--- config.mk ---
export PLATFORM = asap7
export DESIGN_NAME = encoder_dataflow_sync_flat
export DESIGN_NICKNAME = d
export VERILOG_FILES = /design/src/rtl/encoder_dataflow_sync_if.sv /design/src/rtl/encoder_dataflow_sync.sv /design/src/flat_wrapper.sv
export SDC_FILE = /design/constraint.sdc
export NUM_CORES = 1
export LEC_CHECK = 0
export BUFFER_PORTS_ARGS = -buffer_cell BUFx2_ASAP7_75t_R
export CAP_MARGIN = 20
export CORE_AREA = 0.8 0.8 4.9 5.1
export CORNER = WC
export DETAILED_ROUTE_END_ITERATION = 12
export DIE_AREA = 0 0 5.7 5.9
export MAX_ROUTING_LAYER = M5
export PLACE_DENSITY = 0.34
export RECOVER_POWER = 50
export SYNTH_ARGS = -nofsm -noshare
export SYNTH_HDL_FRONTEND = slang
export SYNTH_SLANG_ARGS = --single-unit
export TNS_END_PERCENT = 5
--- constraint.sdc ---
# times in ps, capacitances in fF
create_clock -name clk -period 120 [get_ports clk]
set_input_delay 30 -clock clk [delete_from_list [all_inputs] [get_ports clk]]
set_output_delay 30 -clock clk [all_outputs]
set_load 1 [all_outputs]
--- src/rtl/encoder_dataflow_sync_if.sv ---
// +--------------------------------------------------------------------+
// | encoder_dataflow_sync_if                                           |
// | Request lines and registered encoder results, grouped as one bus.  |
// | Rev 1.0                                                            |
// +--------------------------------------------------------------------+
`default_nettype none

interface encoder_dataflow_sync_if;
  logic       a;
  logic       b;
  logic       c;
  logic [1:0] outp;
  logic       valid;
  logic       multi;

  modport master (
    output a,
    output b,
    output c,
    input  outp,
    input  valid,
    input  multi
  );

  modport slave (
    input  a,
    input  b,
    input  c,
    output outp,
    output valid,
    output multi
  );
endinterface

`default_nettype wire

--- src/rtl/encoder_dataflow_sync.sv ---
// +--------------------------------------------------------------------+
// | encoder_dataflow_sync                                              |
// | Registered 3-input priority encoder (a > b > c) with valid/multi.  |
// | Optional macro ENCODER_DATAFLOW_INSYNC_EN adds 2-flop input syncs. |
// | Rev 1.0                                                            |
// +--------------------------------------------------------------------+
`default_nettype none

module encoder_dataflow_sync #(
  parameter logic [1:0] IDLE_CODE = 2'b00
) (
  input wire clk,
  input wire rst,
  encoder_dataflow_sync_if.slave bus
);

  logic [2:0] req;

`ifdef ENCODER_DATAFLOW_INSYNC_EN
  // Two stages per line; each bit is synchronized independently.
  logic [2:0] sync1_q;
  logic [2:0] sync2_q;

  always_ff @(posedge clk) begin
    if (rst) begin
      sync1_q <= 3'b000;
      sync2_q <= 3'b000;
    end else begin
      sync1_q <= {bus.a, bus.b, bus.c};
      sync2_q <= sync1_q;
    end
  end

  assign req = sync2_q;
`else
  assign req = {bus.a, bus.b, bus.c};
`endif

  logic [1:0] outp_d;
  logic       valid_d;
  logic       multi_d;
  logic [1:0] outp_q;
  logic       valid_q;
  logic       multi_q;

  always_comb begin
    outp_d  = IDLE_CODE;
    if (req[2]) begin
      outp_d = 2'b11;
    end else if (req[1]) begin
      outp_d = 2'b10;
    end else if (req[0]) begin
      outp_d = 2'b01;
    end
    valid_d = |req;
    multi_d = (req[2] & req[1]) | (req[2] & req[0]) | (req[1] & req[0]);
  end

  always_ff @(posedge clk) begin
    if (rst) begin
      outp_q  <= IDLE_CODE;
      valid_q <= 1'b0;
      multi_q <= 1'b0;
    end else begin
      outp_q  <= outp_d;
      valid_q <= valid_d;
      multi_q <= multi_d;
    end
  end

  assign bus.outp  = outp_q;
  assign bus.valid = valid_q;
  assign bus.multi = multi_q;

endmodule

`default_nettype wire

--- src/flat_wrapper.sv ---
// flat-port wrapper written by rule: the top's interface ports become plain ports
module encoder_dataflow_sync_flat 
#(
  parameter logic [1:0] IDLE_CODE = 2'b00
)
  (clk, rst, bus_a, bus_b, bus_c, bus_outp, bus_valid, bus_multi);
  encoder_dataflow_sync_if bus_i ();
  input wire clk;
  input wire rst;
  input wire logic [$bits(bus_i.a)-1:0] bus_a;
  input wire logic [$bits(bus_i.b)-1:0] bus_b;
  input wire logic [$bits(bus_i.c)-1:0] bus_c;
  output wire logic [$bits(bus_i.outp)-1:0] bus_outp;
  output wire logic [$bits(bus_i.valid)-1:0] bus_valid;
  output wire logic [$bits(bus_i.multi)-1:0] bus_multi;
  assign bus_i.a = bus_a;
  assign bus_i.b = bus_b;
  assign bus_i.c = bus_c;
  assign bus_outp = bus_i.outp;
  assign bus_valid = bus_i.valid;
  assign bus_multi = bus_i.multi;
  encoder_dataflow_sync #(.IDLE_CODE(IDLE_CODE)) u_core (.clk(clk), .rst(rst), .bus(bus_i));
endmodule
# Yosys cells after proc, flatten, opt, wreduce, memory -nomap -nowiden
# Cells that the tools add are included.
dict set report word_totals {
  reg_bits 4
  input_bits 5
  output_inout_bits 4
  wordCells 12
}
dict set report classes {
  mux 3
  bitwise_logic 5
  n_reduce_logical 1
}
# op count
set ops {}
lappend ops {{2-bit 2-to-1 mux} 2}
lappend ops {{1-bit bitwise AND} 3}
lappend ops {{3-bit OR reduction} 1}
lappend ops {{1-bit bitwise OR} 2}
lappend ops {{1-bit 2-to-1 mux} 1}

# Logic depth before layout (Yosys ltp)
dict set report depth {
  word_depth 3
  mapped_depth 3
  ltp_nobuf 3
}

# Worst setup path after synthesis
# OpenSTA, ideal clock, no wires.
dict set report synth_path {
  path_kind {input port to flip-flop}
  start {input rst}
  end {register u_core.outp_q[1] (netlist: u_core.bus.outp[1])}
  setup_ps 28.3
  t_arrival_ps 89.5
  required_time_ps 91.7
  setup_slack_ps 2.2
  cell_stages 2
  path_buffers 0
  cell_sequence {INVx1 OA21x2}
}
# item line_no
set synth_rtl {}
lappend synth_rtl {{start, declared} flat_wrapper.sv:9} ;# input wire rst;
lappend synth_rtl {{end signal, assigned} encoder_dataflow_sync.sv:65} ;# outp_q <= outp_d;
lappend synth_rtl {{end, declared} encoder_dataflow_sync.sv:42} ;# logic [1:0] outp_q;
# No word-level cell between the ends.

# Worst setup path in the final report
dict set report layout_path {
  start {register u_core.outp_q[0] (netlist: u_core.bus.outp[0])}
  end {output bus_outp[0]}
}
# item line_no
set layout_rtl {}
lappend layout_rtl {{end, declared} flat_wrapper.sv:13} ;# output wire logic [$bits(bus_i.outp)-1:0] bus_outp;
# No word-level cell between the ends.

==> results.yml <==
pwr:
  power.total_uw: 76.07
  vdd_ir_drop_max_v: 0.003253
  power.density_nw_per_um2: 19250
  power.leakage_uw: 0.03890
global_routing:
  grt_pass1_vias: 149
  grt_usage_pct: 1.934
  grt_use_m2_pct: 3.014
  grtUsagem4_pct: 0.4926
  gr-total-overflow: 0
  busiest_layer: "M2"
  grt_max_degree: 5
  grt_pass1_wl_um: 53
  grtUsagem3_pct: 1.479
floorplanning:
  placementRows: 15
  core_area_sq_um: 16.40
  die_x_um: 5.700
  die-area_sq_um: 33.63
  ioPinCount: 9
  fp.dieH_um: 5.900
  start_util_pct: 13.51
cts:
  holdBufCountCts: 0
  clk_pin_slew_ps: 14
  cts-resized-gates: 4
  clock_path_buffers: 2
  post-cts-setup-buffers: 0
  h-tree-depth: 1
  cts_tree: "done"
  cts.sinks: 4
  cts-root-buf: "BUFx2"
  cts_made_buffers: 3
run_status:
  violations: "negative setup slack"
  status: "finished with violations"
logic_synthesis:
  netlist-cell-type-count: 8
  syn_area_per_cell_sq_um: 0.1304
  yosysSeqAreaShare_pct: 52.63
  ys_ff_latch: 4
  ys.flop_type: "DFFHQNx1"
  yosys_warnings: 1
  syn-num-nets: 22
  ys_top_cells_by_count: "INVx1 (6), DFFHQNx1 (4), AND2x4 (2)"
  yosys.area.top_type: "DFFHQNx1"
  netlist_area_sq_um: 2.216
  ys_top_cells_by_area: "DFFHQNx1 (53%), AND2x4 (13%), INVx1 (12%)"
  async_flop_share_pct: 0
  synth_cells: 17
  yosysTopAreaCellShare_pct: 52.63
  yosysMostFrequentCell: "INVx1"
sta:
  hold_violations: 0
  finalMaxSlewViolations: 0
  finalCriticalPeriod_ps: 191.9
  grt_setup_unrepaired: "yes"
  min_period_over_period_pct: 159.9
  fin_ws_ps: -71.89
  setup_viol_count_final: 4
  clock.fmax_mhz: 5211
  tightest_slew_ps: 49.22
  relSlewSlack_pct: 84.62
worst_setup_path:
  critPathMaxStageDelay_ps: 71
  crit_family: "flip-flops"
  worst_ep_required_time_ps: 90
  cpMaxStageDelayCell: "DFFHQNx1"
  crit_chain: "INVx1, BUFx3"
  startpoint_type: "register"
  cp-end-kind: "output port"
  worst-path-buf-inv: 2
  crit_path_start: "u_core.bus.outp[0]"
  cp.arrival_ps: 162
  critPathKind: "register to output port"
  path_max_fanout: 1
placement:
  port-buffer-count: 8
  gp_congestion: 0.4736
  placed_cell_area_sq_um: 3.674
  place_ws_ps: -35.51
hold_path:
  hold_class: "primary input to register"
  hold_start: "bus_b"
  hold_path_depth: 2
  min_to: "u_core.bus.outp[1]"
layout:
  final_cell_area_sq_um: 3.951
  areaGrowthSynthToFinish_pct: 78.30
  drive_gt1_share_pct: 57.14
  final_nets: 35
  antennaDiodeCount: 0
routing:
  vias: 138
  drcViolationCount: 0
  avgViaCountPerCell: 2.379
  drt_wl_total_um: 30
  postRouteAntennaNets: 0
  wl_per_cell_um: 0.5172
  drt_pre_antenna_iters: 2
  first_iter_violations: 1
flow_run:
  max_cap_violations: 0
-- area by class of cell --
type	count	area, sq um
Inverter	6	0.2624
Fill cell	86	12.45
Clock buffer	3	0.2187
Timing Repair Buffer	8	0.6415
Sequential cell	4	1.166
Tap cell	30	0.8748
Multi-Input combinational cell	7	0.7873
-- where the power goes --
part | switching [uW] | internal (uW)
clock | 11.1 | 19.5
combinational | 4.37 | 7.72
sequential | 0.495 | 32.9
-- per-stage QoR --
step           instances  hold WS [ps]  TNS, ps  utilization (%)
2_1_floorplan         17         47.17        0                -
3_3_place_gp          55         78.63   -201.3            22.40
3_5_place_dp          55         79.11   -204.3            22.40
4_1_cts               58         25.27   -292.1            24.09
5_1_grt               58         24.81   -319.2            24.09
6_report              58         25.69   -287.0            24.09
-- how the worst max path moves through the flow --
stage,cells past startpoint,to
2_1_floorplan,2,u_core.bus.outp[1]
3_3_place_gp,4,u_core.bus.outp[0]
3_5_place_dp,4,u_core.bus.outp[0]
4_1_cts,2,bus_outp[0]
5_1_grt,2,bus_outp[0]
6_report,2,bus_outp[0]
-- cell usage in the layout (no fill, tap or decap) --
master    count
AO21x1        1
AND2x4        2
MAJx2         1
OR3x1         1
INVx1         6
DFFHQNx1      4
AND2x2        1
BUFx3         4
OA21x2        1
BUFx2         7
-- logic make-up (layout without fill, tap and decap cells) --
group / after synthesis / in the layout / share of synthesized area (%)
and+or+nand+nor: 4 / 4 / 21.05
AOI/OAI and AO/OA: 2 / 2 / 8.553
DFF: 4 / 4 / 52.63
buffers and inverters: 6 / 17 / 11.84
adders and majority gates: 1 / 1 / 5.921
-- layer usage --
| layer | vias up | routed length, um |
|---|---|---|
| M7 | - | 0 |
| M6 | 0 | 0 |
| M5 | 0 | 2 |
| M4 | 3 | 2 |
| M3 | 11 | 9 |
| M2 | 53 | 16 |
| M1 | 71 | - |
-- registers in the layout, summed over array words and instances (netlist names) --
name / flops
u_core.bus.multi: 1
u_core.bus.valid: 1
u_core.bus.outp: 2
(Power assumes the default switching activity.)
